This run uses the ASAP7 PDK with modified .lib files. The gates' delay, capacitance and power values were changed, so the results differ from those of the original ASAP7. The other PDK files (.lef, .gds, wire RC) are unchanged.

**config.mk**
```make
export PLATFORM = asap7
export DESIGN_NAME = u_control
export DESIGN_NICKNAME = d
export VERILOG_FILES = /design/src/rtl/u_control_pkg.sv /design/src/rtl/u_control.sv
export SDC_FILE = /design/constraint.sdc
export NUM_CORES = 1
export LEC_CHECK = 0
export BUFFER_PORTS_ARGS = -buffer_cell BUFx2_ASAP7_75t_R
export CAP_MARGIN = 40
export CORE_AREA = 1 1 5.1 5.3
export CORNER = TC
export CTS_BUF_LIST = BUFx16f_ASAP7_75t_R
export DETAILED_ROUTE_END_ITERATION = 7
export DIE_AREA = 0 0 6.1 6.3
export HOLD_SLACK_MARGIN = 8.0
export PLACE_DENSITY = 0.62
export SLEW_MARGIN = 10
export SYNTH_ARGS = -nofsm -noshare
export SYNTH_HDL_FRONTEND = slang
export SYNTH_SLANG_ARGS = --single-unit
export TC_NLDM_LIB_FILES = /design/modified/asap7sc7p5t_AO_RVT_TT_nldm_211120.lib /design/modified/asap7sc7p5t_INVBUF_RVT_TT_nldm_220122.lib /design/modified/asap7sc7p5t_OA_RVT_TT_nldm_211120.lib /design/modified/asap7sc7p5t_SIMPLE_RVT_TT_nldm_211120.lib /design/modified/asap7sc7p5t_SEQ_RVT_TT_nldm_220123.lib
```
**constraint.sdc**
```tcl
# times in ps, capacitances in fF
create_clock -name clk -period 570 [get_ports clk]
set_input_delay 114 -clock clk [delete_from_list [all_inputs] [get_ports clk]]
set_output_delay 114 -clock clk [all_outputs]
set_load 5 [all_outputs]
```
**src/rtl/u_control_pkg.sv**
```systemverilog
// Shared types for the shift-and-add multiplier controller: state encoding
// and the bundle of registered datapath strobes.
package u_control_pkg;

  typedef enum logic [2:0] {
    S_IDLE  = 3'd0,
    S_LOAD  = 3'd1,
    S_ADD   = 3'd2,
    S_SHIFT = 3'd3,
    S_DONE  = 3'd4
  } state_t;

  localparam int unsigned N_ITER = 4;

  // add marks the ADD state; wsumh/wc are gated by q0 outside the register.
  typedef struct packed {
    logic wa;
    logic wsuml;
    logic clinicio;
    logic clc;
    logic add;
    logic shrsum;
    logic upcont;
    logic busy;
    logic done;
  } ctrl_t;

  localparam ctrl_t CTRL_IDLE = '0;

  function automatic ctrl_t decode_ctrl(input state_t s);
    ctrl_t c;
    c = CTRL_IDLE;
    case (s)
      S_LOAD: begin
        c.wa       = 1'b1;
        c.wsuml    = 1'b1;
        c.clinicio = 1'b1;
        c.clc      = 1'b1;
        c.busy     = 1'b1;
      end
      S_ADD: begin
        c.add  = 1'b1;
        c.busy = 1'b1;
      end
      // clc alongside shrsum is safe: C feeds the shift-in before it clears.
      S_SHIFT: begin
        c.shrsum = 1'b1;
        c.upcont = 1'b1;
        c.clc    = 1'b1;
        c.busy   = 1'b1;
      end
      S_DONE:  c.done = 1'b1;
      default: c = CTRL_IDLE;
    endcase
    return c;
  endfunction

endpackage

```
**src/rtl/u_control.sv**
```systemverilog
// Controller for the 4-bit shift-and-add multiplier: start/done handshake,
// operand load and four ADD/SHIFT iterations driving the u_datos strobes.
module u_control
  import u_control_pkg::*;
#(
  parameter bit HOLD_DONE = 1'b1
) (
  input  logic clk,
  input  logic rst_n,
  input  logic start,
  input  logic q0,
  input  logic cycont,
  output logic wa,
  output logic wsuml,
  output logic clinicio,
  output logic clc,
  output logic wsumh,
  output logic wc,
  output logic shrsum,
  output logic upcont,
  output logic busy,
  output logic done
);

  state_t state_q;
  state_t state_d;
  ctrl_t  ctrl_q;

  // NOTE: every path assigns state_d after the default, so no latch is inferred.
  always_comb begin
    state_d = S_IDLE;
    case (state_q)
      S_IDLE:  state_d = start ? S_LOAD : S_IDLE;
      S_LOAD:  state_d = S_ADD;
      S_ADD:   state_d = S_SHIFT;
      S_SHIFT: state_d = cycont ? S_DONE : S_ADD;
      S_DONE:  state_d = (HOLD_DONE && start) ? S_DONE : S_IDLE;
      default: state_d = S_IDLE;
    endcase
  end

  // Strobes are decoded from the next state so they are registered yet
  // aligned with the state they belong to.
  // NOTE: non-blocking assignments keep state and strobes updating together.
  always_ff @(posedge clk or negedge rst_n) begin
    if (!rst_n) begin
      state_q <= S_IDLE;
      ctrl_q  <= CTRL_IDLE;
    end else begin
      state_q <= state_d;
      ctrl_q  <= decode_ctrl(state_d);
    end
  end

  assign wa       = ctrl_q.wa;
  assign wsuml    = ctrl_q.wsuml;
  assign clinicio = ctrl_q.clinicio;
  assign clc      = ctrl_q.clc;
  assign shrsum   = ctrl_q.shrsum;
  assign upcont   = ctrl_q.upcont;
  assign busy     = ctrl_q.busy;
  assign done     = ctrl_q.done;

  // In ADD the datapath is written only when the multiplier bit is set.
  assign wsumh    = ctrl_q.add & q0;
  assign wc       = ctrl_q.add & q0;

endmodule

```
**asap7_excerpts/config.mk**
```make
# Excerpt of asap7/config.mk
# The design's config.mk overrides what is set with ?=.
export DONT_USE_CELLS          = *x1p*_ASAP7* *xp*_ASAP7*
export DONT_USE_CELLS          += SDF* ICG*
export IO_PLACER_H             ?= M4
export IO_PLACER_V             ?= M5
export MIN_ROUTING_LAYER       ?= M2
export MIN_CLK_ROUTING_LAYER   ?= M4
export MAX_ROUTING_LAYER       ?= M7
```
**asap7_excerpts/tech.lef**
```lef
# Excerpt of asap7/lef/asap7_tech_1x_201209.lef
LAYER M2
  TYPE ROUTING ;
  DIRECTION HORIZONTAL ;
  WIDTH 0.018 ;
  PITCH 0.045 0.036 ;
END M2
LAYER M3
  TYPE ROUTING ;
  DIRECTION VERTICAL ;
  PITCH 0.036 ;
  WIDTH 0.018 ;
END M3
LAYER M4
  TYPE ROUTING ;
  DIRECTION HORIZONTAL ;
  PITCH 0.048 ;
  WIDTH 0.024 ;
END M4
LAYER M5
  TYPE ROUTING ;
  DIRECTION VERTICAL ;
  PITCH 0.048 ;
  WIDTH 0.024 ;
END M5
LAYER M6
  TYPE ROUTING ;
  DIRECTION HORIZONTAL ;
  PITCH 0.064 ;
  WIDTH 0.032 ;
END M6
LAYER M7
  TYPE ROUTING ;
  DIRECTION VERTICAL ;
  PITCH 0.064 ;
  WIDTH 0.032 ;
  TYPE ROUTING ;
  DIRECTION VERTICAL ;
END M7
# Excerpt of asap7/lef/asap7sc7p5t_28_R_1x_220121a.lef
SITE asap7sc7p5t
  CLASS CORE ;
  SIZE 0.054 BY 0.270 ;
END asap7sc7p5t
```
**asap7_excerpts/setRC.tcl**
```tcl
# Excerpt of asap7/setRC.tcl
# kohm/um and fF/um, for estimates until the routed wires are extracted.
set_layer_rc -layer M2 -resistance 4.62311E-02 -capacitance 1.84542E-01
set_layer_rc -layer M3 -resistance 3.63251E-02 -capacitance 1.53955E-01
set_layer_rc -layer M4 -resistance 2.03083E-02 -capacitance 1.89434E-01
set_layer_rc -layer M5 -resistance 1.93005E-02 -capacitance 1.71593E-01
set_layer_rc -layer M6 -resistance 1.18619E-02 -capacitance 1.76146E-01
set_layer_rc -layer M7 -resistance 1.25311E-02 -capacitance 1.47030E-01
set_wire_rc -signal -resistance 3.23151E-02 -capacitance 1.73323E-01
set_wire_rc -clock -resistance 5.13971E-02 -capacitance 1.44549E-01
```
**asap7_excerpts/modified/cells.lib**
```liberty
/* modified .lib: these are not the original PDK's values */
/* Excerpt of the modified library that the flow read. Cells: for some kinds of gate, the type with
   the most instances after synthesis of run 1. Some cells of the worst setup path after layout of
   run 1 are included. Delay tables are given for some arcs of that path, cut to the rows and
   columns near its slews and loads. Further tables are examples, with their first few index points
   only. All files have the units and conditions of the first. Other cells, attributes and tables
   are omitted. */
/* /design/modified/asap7sc7p5t_AO_RVT_TT_nldm_211120.lib (modified) */
library (asap7sc7p5t_AO_RVT_TT_nldm_211120) {
  delay_model : table_lookup;
  capacitive_load_unit (1,ff);
  leakage_power_unit : "1pW";
  time_unit : "1ps";
  voltage_unit : "1V";
  nom_voltage : 0.7;
  lu_table_template (delay_template_7x7_x1) {
    variable_1 : input_net_transition;
    variable_2 : total_output_net_capacitance;
  }
  cell (AO21x2_ASAP7_75t_R) {
    area : 0.10206;
    leakage_power () {
      value : 136.697;
    }
    pin (Y) {
      direction : output;
      function : "(A1 * A2) + (B)";
      max_capacitance : 92.16;
      timing () {
        related_pin : "A1";
        timing_sense : positive_unate;
        timing_type : combinational;
        cell_rise (delay_template_7x7_x1) {
          index_1 ("5, 10, 20");
          index_2 ("1.44, 2.88");
          values ( \
            "32.4547, 38.3104", \
            "34.2882, 40.1336", \
            "37.8526, 43.6688" \
          );
        }
      }
    }
    pin (A1) {
      direction : input;
      capacitance : 0.539649;
      rise_capacitance : 0.539649;
      fall_capacitance : 0.532303;
    }
    pin (A2) {
      direction : input;
      capacitance : 0.554646;
      rise_capacitance : 0.554646;
      fall_capacitance : 0.554256;
    }
    pin (B) {
      direction : input;
      capacitance : 0.555273;
      rise_capacitance : 0.54825;
      fall_capacitance : 0.555273;
    }
  }
}
/* /design/modified/asap7sc7p5t_INVBUF_RVT_TT_nldm_220122.lib (modified) */
library (asap7sc7p5t_INVBUF_RVT_TT_nldm_211120) {
  lu_table_template (delay_template_7x7_x1) {
    variable_1 : input_net_transition;
    variable_2 : total_output_net_capacitance;
  }
  power_lut_template (power_template_7x7_x1) {
    variable_1 : input_transition_time;
    variable_2 : total_output_net_capacitance;
  }
  cell (BUFx2_ASAP7_75t_R) {
    area : 0.0729;
    leakage_power () {
      value : 122.783;
    }
    pin (Y) {
      direction : output;
      function : "A";
      max_capacitance : 92.16;
      timing () {
        related_pin : "A";
        timing_sense : positive_unate;
        timing_type : combinational;
        cell_rise (delay_template_7x7_x1) {
          index_1 ("40, 80");
          index_2 ("2.88, 5.76");
          values ( \
            "40.6624, 48.631", \
            "50.4193, 58.4457" \
          );
        }
      }
      internal_power () {
        related_pin : "A";
        rise_power (power_template_7x7_x1) {
          index_1 ("5, 10");
          index_2 ("1.44, 2.88, 5.76");
          values ( \
            "0.185959, 0.194851, 0.202882", \
            "0.182058, 0.190213, 0.199307" \
          );
        }
      }
    }
    pin (A) {
      direction : input;
      capacitance : 0.550307;
      rise_capacitance : 0.550307;
      fall_capacitance : 0.550257;
    }
  }
  cell (INVx1_ASAP7_75t_R) {
    area : 0.04374;
    leakage_power () {
      value : 36.3227;
    }
    pin (Y) {
      direction : output;
      function : "!A";
      max_capacitance : 46.08;
      timing () {
        related_pin : "A";
        timing_sense : negative_unate;
        timing_type : combinational;
        cell_rise (delay_template_7x7_x1) {
          index_1 ("40, 80, 160");
          index_2 ("0.72, 1.44");
          values ( \
            "23.0642, 30.4269", \
            "30.9932, 41.3413", \
            "41.9908, 56.3079" \
          );
        }
      }
    }
    pin (A) {
      direction : input;
      capacitance : 0.650924;
      rise_capacitance : 0.650924;
      fall_capacitance : 0.650629;
    }
  }
}
/* /design/modified/asap7sc7p5t_OA_RVT_TT_nldm_211120.lib (modified) */
library (asap7sc7p5t_OA_RVT_TT_nldm_211120) {
  lu_table_template (delay_template_7x7_x1) {
    variable_1 : input_net_transition;
    variable_2 : total_output_net_capacitance;
  }
  power_lut_template (power_template_7x7_x1) {
    variable_1 : input_transition_time;
    variable_2 : total_output_net_capacitance;
  }
  cell (OA211x2_ASAP7_75t_R) {
    area : 0.11664;
    leakage_power () {
      value : 131.51;
    }
    pin (Y) {
      direction : output;
      function : "(A1 * B * C) + (A2 * B * C)";
      max_capacitance : 92.16;
      timing () {
        related_pin : "A1";
        timing_sense : positive_unate;
        timing_type : combinational;
        cell_rise (delay_template_7x7_x1) {
          index_1 ("5, 10");
          index_2 ("1.44, 2.88, 5.76");
          values ( \
            "35.6874, 41.3669, 50.8493", \
            "37.5988, 43.2854, 52.7566" \
          );
        }
      }
      internal_power () {
        related_pin : "C";
        when : "(!A1 * A2 * B)";
        rise_power (power_template_7x7_x1) {
          index_1 ("5, 10, 20");
          index_2 ("1.44, 2.88, 5.76");
          values ( \
            "0.105822, 0.109298, 0.113739", \
            "0.104713, 0.108267, 0.113014", \
            "0.103924, 0.107205, 0.111666" \
          );
        }
      }
    }
    pin (A1) {
      direction : input;
      capacitance : 0.561306;
      rise_capacitance : 0.555591;
      fall_capacitance : 0.561306;
    }
    pin (A2) {
      direction : input;
      capacitance : 0.594444;
      rise_capacitance : 0.594149;
      fall_capacitance : 0.594444;
    }
    pin (B) {
      direction : input;
      capacitance : 0.452884;
      rise_capacitance : 0.452884;
      fall_capacitance : 0.445681;
    }
    pin (C) {
      direction : input;
      capacitance : 0.465122;
      rise_capacitance : 0.465122;
      fall_capacitance : 0.455234;
    }
  }
}
/* /design/modified/asap7sc7p5t_SIMPLE_RVT_TT_nldm_211120.lib (modified) */
library (asap7sc7p5t_SIMPLE_RVT_TT_nldm_211120) {
  lu_table_template (delay_template_7x7_x1) {
    variable_1 : input_net_transition;
    variable_2 : total_output_net_capacitance;
  }
  cell (AND3x1_ASAP7_75t_R) {
    area : 0.08748;
    leakage_power () {
      value : 69.5244;
    }
    pin (Y) {
      direction : output;
      function : "(A * B * C)";
      max_capacitance : 46.08;
      timing () {
        related_pin : "A";
        timing_sense : positive_unate;
        timing_type : combinational;
        cell_rise (delay_template_7x7_x1) {
          index_1 ("5, 10, 20");
          index_2 ("0.72, 1.44");
          values ( \
            "28.2551, 33.1344", \
            "29.9267, 34.867", \
            "33.624, 38.4223" \
          );
        }
      }
    }
    pin (A) {
      direction : input;
      capacitance : 0.501292;
      rise_capacitance : 0.500737;
      fall_capacitance : 0.501292;
    }
    pin (B) {
      direction : input;
      capacitance : 0.470063;
      rise_capacitance : 0.470063;
      fall_capacitance : 0.459936;
    }
    pin (C) {
      direction : input;
      capacitance : 0.469446;
      rise_capacitance : 0.469446;
      fall_capacitance : 0.458385;
    }
  }
  cell (NAND2x1_ASAP7_75t_R) {
    area : 0.08748;
    leakage_power () {
      value : 85.7614;
    }
    pin (Y) {
      direction : output;
      function : "(!A) + (!B)";
      max_capacitance : 46.08;
      timing () {
        related_pin : "A";
        timing_sense : negative_unate;
        timing_type : combinational;
        cell_rise (delay_template_7x7_x1) {
          index_1 ("5, 10");
          index_2 ("0.72, 1.44");
          values ( \
            "15.7732, 20.2788", \
            "18.3806, 23.0341" \
          );
        }
      }
    }
    pin (A) {
      direction : input;
      capacitance : 1.00999;
      rise_capacitance : 1.00999;
      fall_capacitance : 0.97305;
    }
    pin (B) {
      direction : input;
      capacitance : 1.01014;
      rise_capacitance : 1.00862;
      fall_capacitance : 1.01014;
    }
  }
  cell (OR2x2_ASAP7_75t_R) {
    area : 0.08748;
    leakage_power () {
      value : 135.167;
    }
    pin (Y) {
      direction : output;
      function : "(A) + (B)";
      max_capacitance : 92.16;
      timing () {
        related_pin : "A";
        timing_sense : positive_unate;
        timing_type : combinational;
        cell_rise (delay_template_7x7_x1) {
          index_1 ("5, 10");
          index_2 ("1.44, 2.88");
          values ( \
            "18.6901, 22.0981", \
            "20.4722, 23.8963" \
          );
        }
      }
    }
    pin (A) {
      direction : input;
      capacitance : 0.618195;
      rise_capacitance : 0.604459;
      fall_capacitance : 0.618195;
    }
    pin (B) {
      direction : input;
      capacitance : 0.635332;
      rise_capacitance : 0.635332;
      fall_capacitance : 0.633862;
    }
  }
  cell (TIEHIx1_ASAP7_75t_R) {
    area : 0.04374;
    leakage_power () {
      value : 0.648856;
    }
    pin (H) {
      direction : output;
      function : "1";
    }
  }
}
/* /design/modified/asap7sc7p5t_SEQ_RVT_TT_nldm_220123.lib (modified) */
library (asap7sc7p5t_SEQ_RVT_TT_nldm_220123) {
  lu_table_template (delay_template_7x7) {
    variable_1 : input_net_transition;
    variable_2 : total_output_net_capacitance;
  }
  power_lut_template (passive_power_template_7x1) {
    variable_1 : input_transition_time;
  }
  cell (DFFASRHQNx1_ASAP7_75t_R) {
    area : 0.37908;
    leakage_power () {
      value : 219.302;
    }
    pin (QN) {
      direction : output;
      function : "IQN";
      max_capacitance : 46.08;
      timing () {
        related_pin : "CLK";
        timing_sense : non_unate;
        timing_type : rising_edge;
        cell_fall (delay_template_7x7) {
          index_1 ("5, 10, 20");
          index_2 ("1.44, 2.88, 5.76");
          values ( \
            "104.639, 120.989, 145.162", \
            "107.744, 124.102, 148.274", \
            "113.79, 130.151, 154.328" \
          );
        }
      }
    }
    pin (CLK) {
      direction : input;
      capacitance : 0.527705;
      rise_capacitance : 0.527705;
      fall_capacitance : 0.525649;
      internal_power () {
        when : "(!D * !RESETN * !SETN * !QN)";
        rise_power (passive_power_template_7x1) {
          index_1 ("5, 10");
          values ( \
            "0.213611, 0.211286" \
          );
        }
      }
    }
    pin (D) {
      direction : input;
      capacitance : 0.640314;
      rise_capacitance : 0.640314;
      fall_capacitance : 0.636981;
    }
    pin (RESETN) {
      direction : input;
      capacitance : 0.843361;
      rise_capacitance : 0.843361;
      fall_capacitance : 0.840549;
    }
    pin (SETN) {
      direction : input;
      capacitance : 1.23057;
      rise_capacitance : 1.22805;
      fall_capacitance : 1.23057;
    }
    ff (IQN,IQNN) {
      clear : "!SETN";
      clocked_on : "CLK";
      next_state : "!D";
      preset : "!RESETN";
    }
  }
}
```
(results with the modified .lib)
# Cells and area after synthesis of run 1, for the excerpt's cell types
# synth_cells_by_type
lib_cell	n	area_um2
DFFASRHQNx1	7	2.654
INVx1	5	0.219
BUFx2	4	0.292
OA211x2	3	0.350
AND3x1	3	0.262
NAND2x1	2	0.175
AO21x2	1	0.102
OR2x2	1	0.087
TIEHIx1	1	0.044
other types (4)	5	0.408
total	32	4.593

# Worst setup path after layout of run 1, arc by arc
# Loads are pin plus wire capacitance. Wire resistance can move a delay away from a plain table lookup.
# layout_launch
path_type	reg2out
launch_clk_at_ps	45.3
# layout_arcs
lib_cell	arc	edges	wire_delay_in_ps	in_slew_ps	fanout	load_cap_fF	arc_delay_ps	t_out_ps
DFFASRHQNx1	CLK -> QN	rise -> fall	0.0	9.5	8	4.80	139.7	185.0
INVx1	A -> Y	fall -> rise	0.3	95.7	2	1.15	39.8	225.1
BUFx2	A -> Y	rise -> rise	0.0	46.3	1	5.14	48.2	273.4
# layout_capture
arrival_ps	273.8
t_required_ps	456.0
setup_slack_ps	182.2

(results with the modified .lib)
==> results of run 1 <==
[registers in the layout (all words and copies together) (netlist names)]
name	count
ctrl_q	1
busy	1
state_q	2
clc	1
shrsum	1
clinicio	1
[where the power goes]
part / switching, mW / internal (mW) / leakage (nW)
Sequential: 0.00598 / 0.0185 / 0.897
Combinational: 0.0237 / 0.0145 / 2.19
Clock: 0.00891 / 0.0389 / 1.40
[layout by cell type, fill, tap and decap left out]
cell         count
BUFx2           14
DFFASRHQNx1      7
TIEHIx1          7
INVx1            6
OA211x2          3
AND3x1           3
BUFx16f          3
NAND2x1          2
AND2x2           2
INVx2            1
INVx3            1
AND4x1           1
AO21x2           1
OR2x2            1
[logic make-up (layout without fill, tap and decap cells)]
group / count (synthesis) / after routing / synth area share
AND/OR/NAND/NOR: 9 / 9 / 0.175
buffers and inverters: 11 / 25 / 0.140
AO/OA/AOI/OAI: 4 / 4 / 0.0984
other: 1 / 7 / 0.00952
flip-flops: 7 / 7 / 0.578
[how the worst min path moves through the flow]
stage,from,end,slack (ps),depth (start not counted)
floorplan,rst_n,busy$_DFF_PN0_,76,0
global placement,rst_n,state_q[1]$_DFF_PN0_,100,1
detailed placement,rst_n,state_q[1]$_DFF_PN0_,100,1
CTS,rst_n,state_q[1]$_DFF_PN0_,53,1
global route,rst_n,state_q[1]$_DFF_PN0_,53,1
finish,rst_n,busy$_DFF_PN0_,53,1
[metrics by stage]
step	instance area [um^2]	hold slack [ps]	power, mW	std cells	setup WS (ps)
after floorplan	4.86	75.9	0.0545	38	250
after global placement	6.46	99.9	0.0629	78	233
after detailed placement	6.46	100	0.0631	78	232
after CTS	7.46	52.7	0.111	82	180
after global routing	7.46	53.1	0.114	82	172
final	7.46	52.6	0.110	82	182
[cells in the mapped netlist (all sizes together)]
library cell / n / area share
OA211: 3 / 0.076
OR2: 1 / 0.019
AND4: 1 / 0.022
AND2: 2 / 0.038
BUF: 4 / 0.063
AO21: 1 / 0.022
AND3: 3 / 0.057
NAND2: 2 / 0.038
DFFASRHQN: 7 / 0.58
TIEHI: 1 / 0.0095
INV: 7 / 0.076
[layout make-up]
type,instances,area (um^2)
fillers,88,8.94
flip-flops and latches,7,2.65
multi-input cells,13,1.25
repair buffers,14,1.02
clock buffers,3,0.962
well taps,30,0.875
inverters,7,0.350
tie cells,7,0.306
clock inverters,1,0.0437
[metal layers]
layer	GRT usage	wire, um	vias to the layer above	part of all wire
M7	0	0	-	0
M6	0	0	0	0
M5	0.0152	2	0	0.027
M4	0.0298	17	3	0.23
M3	0.0407	31	22	0.41
M2	0.0498	24	146	0.32
M1	-	-	128	-
[worst max-delay path: cells and delay by family (launching register included)]
| kind | cells | cell delay (ps) |
|---|---|---|
| DFF | 1 | 140 |
| buffers and inverters | 2 | 88 |
==> flow_summary.json, run 1 <==
{
  "synth-seq-cells": 7,
  "worst_pin_slew_ps": 118,
  "io_buffers": 14,
  "grt_max_degree": 9,
  "clk_path_buf_depth": 2,
  "cts_tree": "done",
  "cts-resized-gates": 0,
  "cts.hold.buffers_added": 0,
  "clockRootBuffer": "BUFx16f",
  "dieWidth_um": 6.10,
  "area_delta_synth_final_pct": 62.5,
  "row_count": 15,
  "hold_violations": 0,
  "grt_pass1_wl_um": 123,
  "postCtsSetupRepairBufs": 0,
  "n_antenna_cell": 0,
  "overflow": 0,
  "netlist_instances": 32,
  "tns_ps": 0,
  "wl_um": 75,
  "critical_path.max_stage_delay_ps": 140,
  "cts-buffers-inserted": 3,
  "syn_avg_cell_area_um2": 0.144,
  "h-tree-depth": 1,
  "yosys_warnings": 1,
  "path_cells": "INVx1 -> BUFx2",
  "post-route-period-util": 0.680,
  "crit_slowest_cell": "DFFASRHQNx1",
  "clk_latency_ps": 45,
  "grt_usage": 0.0266,
  "coreArea_um2": 16.4,
  "synth_cell_types": 13,
  "viasPerCell": 3.65,
  "nNetsFinal": 58,
  "wl_per_cell_um": 0.915,
  "ant_nets": 0,
  "crit_end": "done",
  "syn-cell-area_um2": 4.59,
  "setup_viol": 0,
  "slew_viol_final": 0,
  "cts_sinks": 7,
  "grt_pass1_vias": 297,
  "start_util": 0.280,
  "place.gp.congestion": 0.493,
  "leakagePower_nw": 4.48,
  "pwr_density_cell_mw_per_mm2": 14800,
  "fmax_mhz": 2580,
  "peakVddDrop_mv": 3.48,
  "cp-start-kind": "register",
  "drt_first_pass_iters": 3,
  "maxCapViolCount": 0,
  "dieArea_um2": 38.4,
  "worst_clock_skew_ps": 1.11,
  "rr_startpoint": "clc$_DFF_PN0_",
  "drt_iter0_markers": 1,
  "path_class": "register to output pin",
  "clk_pin_slew_ps": 10,
  "min_period_ps": 388,
  "drc": 0,
  "status": "finished clean",
  "rsz0062_at_grt": "false",
  "hp-class": "primary input to async pin",
  "slew_headroom": 0.631,
  "r2r-end": "busy$_DFF_PN0_",
  "chipHeight_um": 6.30,
  "reg2reg_setup_slack_ps": 271,
  "drive_above_1_share": 0.500,
  "via_count": 299,
  "ys_seq_area_frac": 0.578,
  "endpoint_kind": "output pin",
  "cp.required_ps": 456,
  "worst_r2r_path_depth": 3,
  "dp_hpwl_um": 62.3,
  "critical_path_peak_fanout": 8,
  "finish.utilization": 0.455,
  "cp-startpoint": "state_q[2]$_DFF_PN0_",
  "worst_ep_arrival_time_ps": 274,
  "pin_count": 15
}
No activity file was read; power rests on OpenSTA's default activity.
==> run 2: changes to the inputs <==
--- a/config.mk
+++ b/config.mk
@@ -13,7 +13,7 @@
 export DETAILED_ROUTE_END_ITERATION = 7
 export DIE_AREA = 0 0 6.1 6.3
 export HOLD_SLACK_MARGIN = 8.0
-export PLACE_DENSITY = 0.62
+export PLACE_DENSITY = 0.64
 export SLEW_MARGIN = 10
 export SYNTH_ARGS = -nofsm -noshare
 export SYNTH_HDL_FRONTEND = slang
==> constraint.sdc (replaced) <==
# times in ps, capacitances in fF
create_clock -name clk -period 320 [get_ports clk]
set_input_delay 64 -clock clk [delete_from_list [all_inputs] [get_ports clk]]
set_output_delay 64 -clock clk [all_outputs]
set_load 5 [all_outputs]
(results with the modified .lib)
==> run 2 against run 1 <==
  * Die area unchanged
  * Sequential share of layout area fell by 1.1 points
  * Worst hold slack got worse by 28 ps
  * Count of clock-buffer cells in the layout is the same
  * First-iteration DRC count grew to 4.0 times the previous value
  * Sequential cell count did not move
  * Largest cell class unchanged
==> flow_summary.json, run 2 (synthesis gave the netlist of run 1 again) <==
{
  "status": "finished clean",
  "grt_pass1_wl_um": 133,
  "via_count": 329,
  "drive_above_1_share": 0.527,
  "wl_m2_um": 27,
  "h-tree-depth": 1,
  "cts-resized-gates": 0,
  "crit_slowest_cell": "DFFASRHQNx1",
  "pwr_density_cell_mw_per_mm2": 26100,
  "worst_pin_slew_ps": 72.0,
  "area_delta_synth_final_pct": 67.9,
  "power_frac_seq": 0.195,
  "peakVddDrop_mv": 7.62,
  "row_count": 15,
  "fmax_mhz": 3340,
  "nNetsFinal": 61,
  "overflow": 0,
  "grt_usage": 0.0289,
  "clockRootBuffer": "BUFx16f",
  "reg2reg_setup_slack_ps": 29,
  "r2r-end": "busy$_DFF_PN0_",
  "hold_violations": 0,
  "hp-class": "primary input to async pin",
  "post-route-period-util": 0.936,
  "cp.required_ps": 256,
  "clk_pin_slew_ps": 10,
  "dp_slack_ps": 15.0,
  "place.gp.congestion": 0.463,
  "setup_slack_ps": 20.6,
  "wl_um": 78,
  "slew_viol_final": 0,
  "path_cells": "INVx3 -> BUFx2",
  "swShare": 0.347,
  "coreArea_um2": 16.4,
  "tns_ps": 0,
  "worst_r2r_path_depth": 4,
  "critical_path.max_stage_delay_ps": 121,
  "min_period_ps": 299,
  "fillCellCount": 87,
  "dieWidth_um": 6.10,
  "combPwrFrac": 0.380,
  "layout_common_cells": "15 x BUFx2, 7 x DFFASRHQNx1, 7 x TIEHIx1, 6 x INVx1",
  "cp-startpoint": "clc$_DFF_PN0_",
  "critPathBufInv": 2,
  "n_antenna_cell": 0,
  "rr_startpoint": "clc$_DFF_PN0_",
  "drt_first_pass_iters": 2,
  "crit_end": "clc",
  "worst_ep_arrival_time_ps": 235,
  "cts-buffers-inserted": 3,
  "dieArea_um2": 38.4,
  "power_frac_clock": 0.425,
  "pin_count": 15,
  "regMostFlops": "state_q",
  "cts_sinks": 7,
  "largest_register_ffs": 2,
  "leakagePower_nw": 4.79,
  "viasPerCell": 3.87,
  "io_buffers": 14,
  "grt_max_degree": 8,
  "cp-start-kind": "register",
  "cp.depth": 2,
  "rsz0062_at_grt": "false",
  "endpoint_kind": "output pin",
  "final_common_cell": "BUFx2",
  "power.switching_uw": 70.0,
  "drc": 0,
  "internal_power_uw": 132,
  "setup_viol": 0,
  "wl_m3_um": 30,
  "dp_hpwl_um": 61.1,
  "drt_iter0_markers": 4,
  "clk_path_buf_depth": 2,
  "slew_headroom": 0.775,
  "ant_nets": 0,
  "chipHeight_um": 6.30,
  "start_util": 0.280,
  "maxCapViolCount": 0,
  "cts_tree": "done",
  "path_delay_family": "flip-flops",
  "route.m4.wl_um": 16,
  "critical_path_peak_fanout": 3,
  "path_class": "register to output pin",
  "worst_clock_skew_ps": 1.64,
  "wl_per_cell_um": 0.918,
  "grt_pass1_vias": 328,
  "clk_latency_ps": 46
}
[run 2: worst min-delay path by stage]
stage | to | slack [ps] | start
after floorplan | busy$_DFF_PN0_ | 26 | rst_n
after global placement | busy$_DFF_PN0_ | 50 | rst_n
after detailed placement | busy$_DFF_PN0_ | 50 | rst_n
after CTS | clinicio$_DFF_PN0_ | 24 | rst_n
after global routing | clinicio$_DFF_PN0_ | 26 | rst_n
final | clinicio$_DFF_PN0_ | 24 | rst_n
[run 2: layer usage]
layer  track usage  part of all wire
M2          0.0538              0.35
M3          0.0448              0.38
M4          0.0252              0.21
M5          0.0229             0.038
M6               0                 0
M7               0                 0
[run 2: timing repair]
item	4_1_cts	5_1_grt
setup buffers	1	0
hold buffers	1	0
endpoints found under the hold margin	7	0
setup endpoints to repair	1	0
[run 2: final cells by class]
cell class                      count  area, um^2  share of cell area
Timing Repair Buffer               17        1.27               0.164
Clock inverter                      1      0.0437             0.00567
Tap cell                           30       0.875               0.113
Multi-Input combinational cell     13        1.25               0.163
Clock buffer                        3       0.962               0.125
Tie cell                            7       0.306              0.0397
Inverter                            7       0.350              0.0454
Sequential cell                     7        2.65               0.344
[run 2: stage by stage]
step	cell area [um^2]	cells	util	power, mW	hold slack (ps)
after floorplan	4.86	38	-	0.0971	25.9
after global placement	6.55	79	0.399	0.114	50.2
after detailed placement	6.55	79	0.399	0.114	50.2
after CTS	7.71	85	0.470	0.203	24.1
after global routing	7.71	85	0.470	0.207	26.0
final	7.71	85	0.470	0.202	24.2
[run 2: power groups by stage]
stage	clock [mW]	combinational [mW]	sequential, mW
2_1_floorplan	0	0.0544	0.0428
3_5_place_dp	0	0.0718	0.0422
6_report	0.0856	0.0767	0.0393
3_3_place_gp	0	0.0716	0.0419
5_1_grt	0.0873	0.0798	0.0400
4_1_cts	0.0864	0.0773	0.0394
==> run 3: changes to the inputs <==
--- a/config.mk
+++ b/config.mk
@@ -13,7 +13,7 @@
 export DETAILED_ROUTE_END_ITERATION = 7
 export DIE_AREA = 0 0 6.1 6.3
 export HOLD_SLACK_MARGIN = 8.0
-export PLACE_DENSITY = 0.64
+export PLACE_DENSITY = 0.62
 export SLEW_MARGIN = 10
 export SYNTH_ARGS = -nofsm -noshare
 export SYNTH_HDL_FRONTEND = slang
==> constraint.sdc (replaced) <==
# times in ps, capacitances in fF
create_clock -name clk -period 340 [get_ports clk]
set_input_delay 68 -clock clk [delete_from_list [all_inputs] [get_ports clk]]
set_output_delay 68 -clock clk [all_outputs]
set_load 5 [all_outputs]
(results with the modified .lib)
==> run 3 against run 2 <==
  * Clock skew is 0.45 ps lower
  * First-iteration DRC count is 100% lower
  * Register-to-register slack better by 36 ps
  * Routed wire length is 1.3% lower
  * Utilization is 0.53 points higher
  * Sequential share of layout area is 0.39 points lower
  * Sequential power is 6.1% lower
  * Final cell count is 1.2% higher
  * Clock power is 6.2% lower
  * Largest cell class unchanged
  * Global-route usage is 0.16 points higher
  * Sequential cell count stayed put
  * Combinational power is 2% lower
  * Critical path type unchanged
==> flow_summary.json, run 3 (synthesis gave the netlist of run 1 again) <==
{
  "status": "finished clean",
  "leakagePower_nw": 4.89,
  "m4_usage": 0.0298,
  "worst_r2r_path_depth": 4,
  "pwr_density_cell_mw_per_mm2": 24700,
  "via_count": 326,
  "grt_pass1_wl_um": 137,
  "grt_max_degree": 8,
  "setup_slack_ps": 14.8,
  "cts_sinks": 7,
  "dp_hpwl_um": 59.1,
  "worst_ep_arrival_time_ps": 257,
  "dp.cells": 80,
  "final_common_cell": "BUFx2",
  "start_util": 0.280,
  "min_period_ps": 325,
  "slew_viol_final": 0,
  "cts_tree": "done",
  "overflow": 0,
  "cts-resized-gates": 0,
  "viasPerCell": 3.79,
  "h-tree-depth": 1,
  "r2r-end": "state_q[2]$_DFF_PN0_",
  "grt.m3_usage": 0.0448,
  "drc": 0,
  "fin_cells": 86,
  "path_class": "register to output pin",
  "slew_headroom": 0.757,
  "hp-class": "primary input to async pin",
  "dp_slack_ps": 54.6,
  "row_count": 15,
  "setup_viol": 0,
  "dieWidth_um": 6.10,
  "fmax_mhz": 3070,
  "drt_iter0_markers": 0,
  "clk_latency_ps": 46,
  "endpoint_kind": "output pin",
  "chipHeight_um": 6.30,
  "rsz0062_at_grt": "false",
  "tns_ps": 0,
  "peakVddDrop_mv": 4.95,
  "finalPower_uw": 193,
  "maxCapViolCount": 0,
  "reg2reg_setup_slack_ps": 65,
  "use_m2": 0.0531,
  "clockRootBuffer": "BUFx16f",
  "wl_um": 77,
  "largest_register_ffs": 2,
  "grt_usage": 0.0305,
  "pin_count": 15,
  "grt_pass1_vias": 354,
  "grt.busiest_layer": "M2",
  "worst_pin_slew_ps": 77.7,
  "cts-buffers-inserted": 3,
  "fillCellCount": 99,
  "area_delta_synth_final_pct": 69.8,
  "hold_violations": 0,
  "clk_path_buf_depth": 2,
  "post-route-period-util": 0.957,
  "place.gp.congestion": 0.464,
  "seq_area_um2": 2.65,
  "worst_clock_skew_ps": 1.19,
  "rr_startpoint": "clc$_DFF_PN0_",
  "clk_pin_slew_ps": 10,
  "cp-start-kind": "register",
  "critical_path_peak_fanout": 6,
  "multiInputGateArea_um2": 1.25,
  "drive_above_1_share": 0.536,
  "drt_first_pass_iters": 1,
  "ant_nets": 0,
  "regMostFlops": "state_q",
  "dieArea_um2": 38.4,
  "layout_common_cells": "15 x BUFx2, 7 x DFFASRHQNx1, 7 x TIEHIx1, 6 x INVx1",
  "cp.required_ps": 272,
  "nNetsFinal": 62,
  "wl_per_cell_um": 0.895,
  "n_antenna_cell": 0,
  "coreArea_um2": 16.4,
  "io_buffers": 14,
  "fin_hold_ws_ps": 26.9
}
run 3: worst max-delay path by stage:
stage | start | end | depth (start not counted)
floorplan | clc$_DFF_PN0_ | state_q[2]$_DFF_PN0_ | 3
global placement | clc$_DFF_PN0_ | state_q[2]$_DFF_PN0_ | 4
detailed placement | clc$_DFF_PN0_ | state_q[2]$_DFF_PN0_ | 4
CTS | clc$_DFF_PN0_ | clc | 3
global route | clc$_DFF_PN0_ | clc | 3
finish | clc$_DFF_PN0_ | clc | 3
run 3: worst max-delay path, stage by stage, from the launching register on:
cell	delay, ps
DFFASRHQNx1	109
BUFx3	47
INVx3	16
BUFx2	38
run 3: per-stage QoR:
stage / cell area [um^2] / util
after floorplan: 4.86 / -
after global placement: 6.63 / 0.404
after detailed placement: 6.63 / 0.404
after CTS: 7.71 / 0.470
after global routing: 7.80 / 0.476
final: 7.80 / 0.476
run 3: repair_timing:
item / 4_1_cts / 5_1_grt
setup endpoints to repair: 0 / 1
hold endpoints to repair: 7 / 0
setup buffers: 0 / 1
hold buffers: 1 / 0
run 3: area by class of cell:
| cell class | instances | share of cell area |
|---|---|---|
| inverters | 7 | 0.0449 |
| clock inverters | 1 | 0.00561 |
| multi-input cells | 13 | 0.161 |
| repair buffers | 18 | 0.174 |
| clock buffers | 3 | 0.123 |
| well taps | 30 | 0.112 |
| flip-flops and latches | 7 | 0.340 |
| tie cells | 7 | 0.0393 |
run 3: report_power, final:
part / internal, mW / total [mW] / switching, mW
clock: 0.0651 / 0.0803 / 0.0151
sequential: 0.0309 / 0.0369 / 0.00595
combinational: 0.0301 / 0.0754 / 0.0454
run 3: metal layers:
layer  vias to the layer above  wire length, um
M1                         136                -
M4                           6               18
M3                          22               29
M5                           0                5
M6                           0                0
M7                           -                0
M2                         162               25
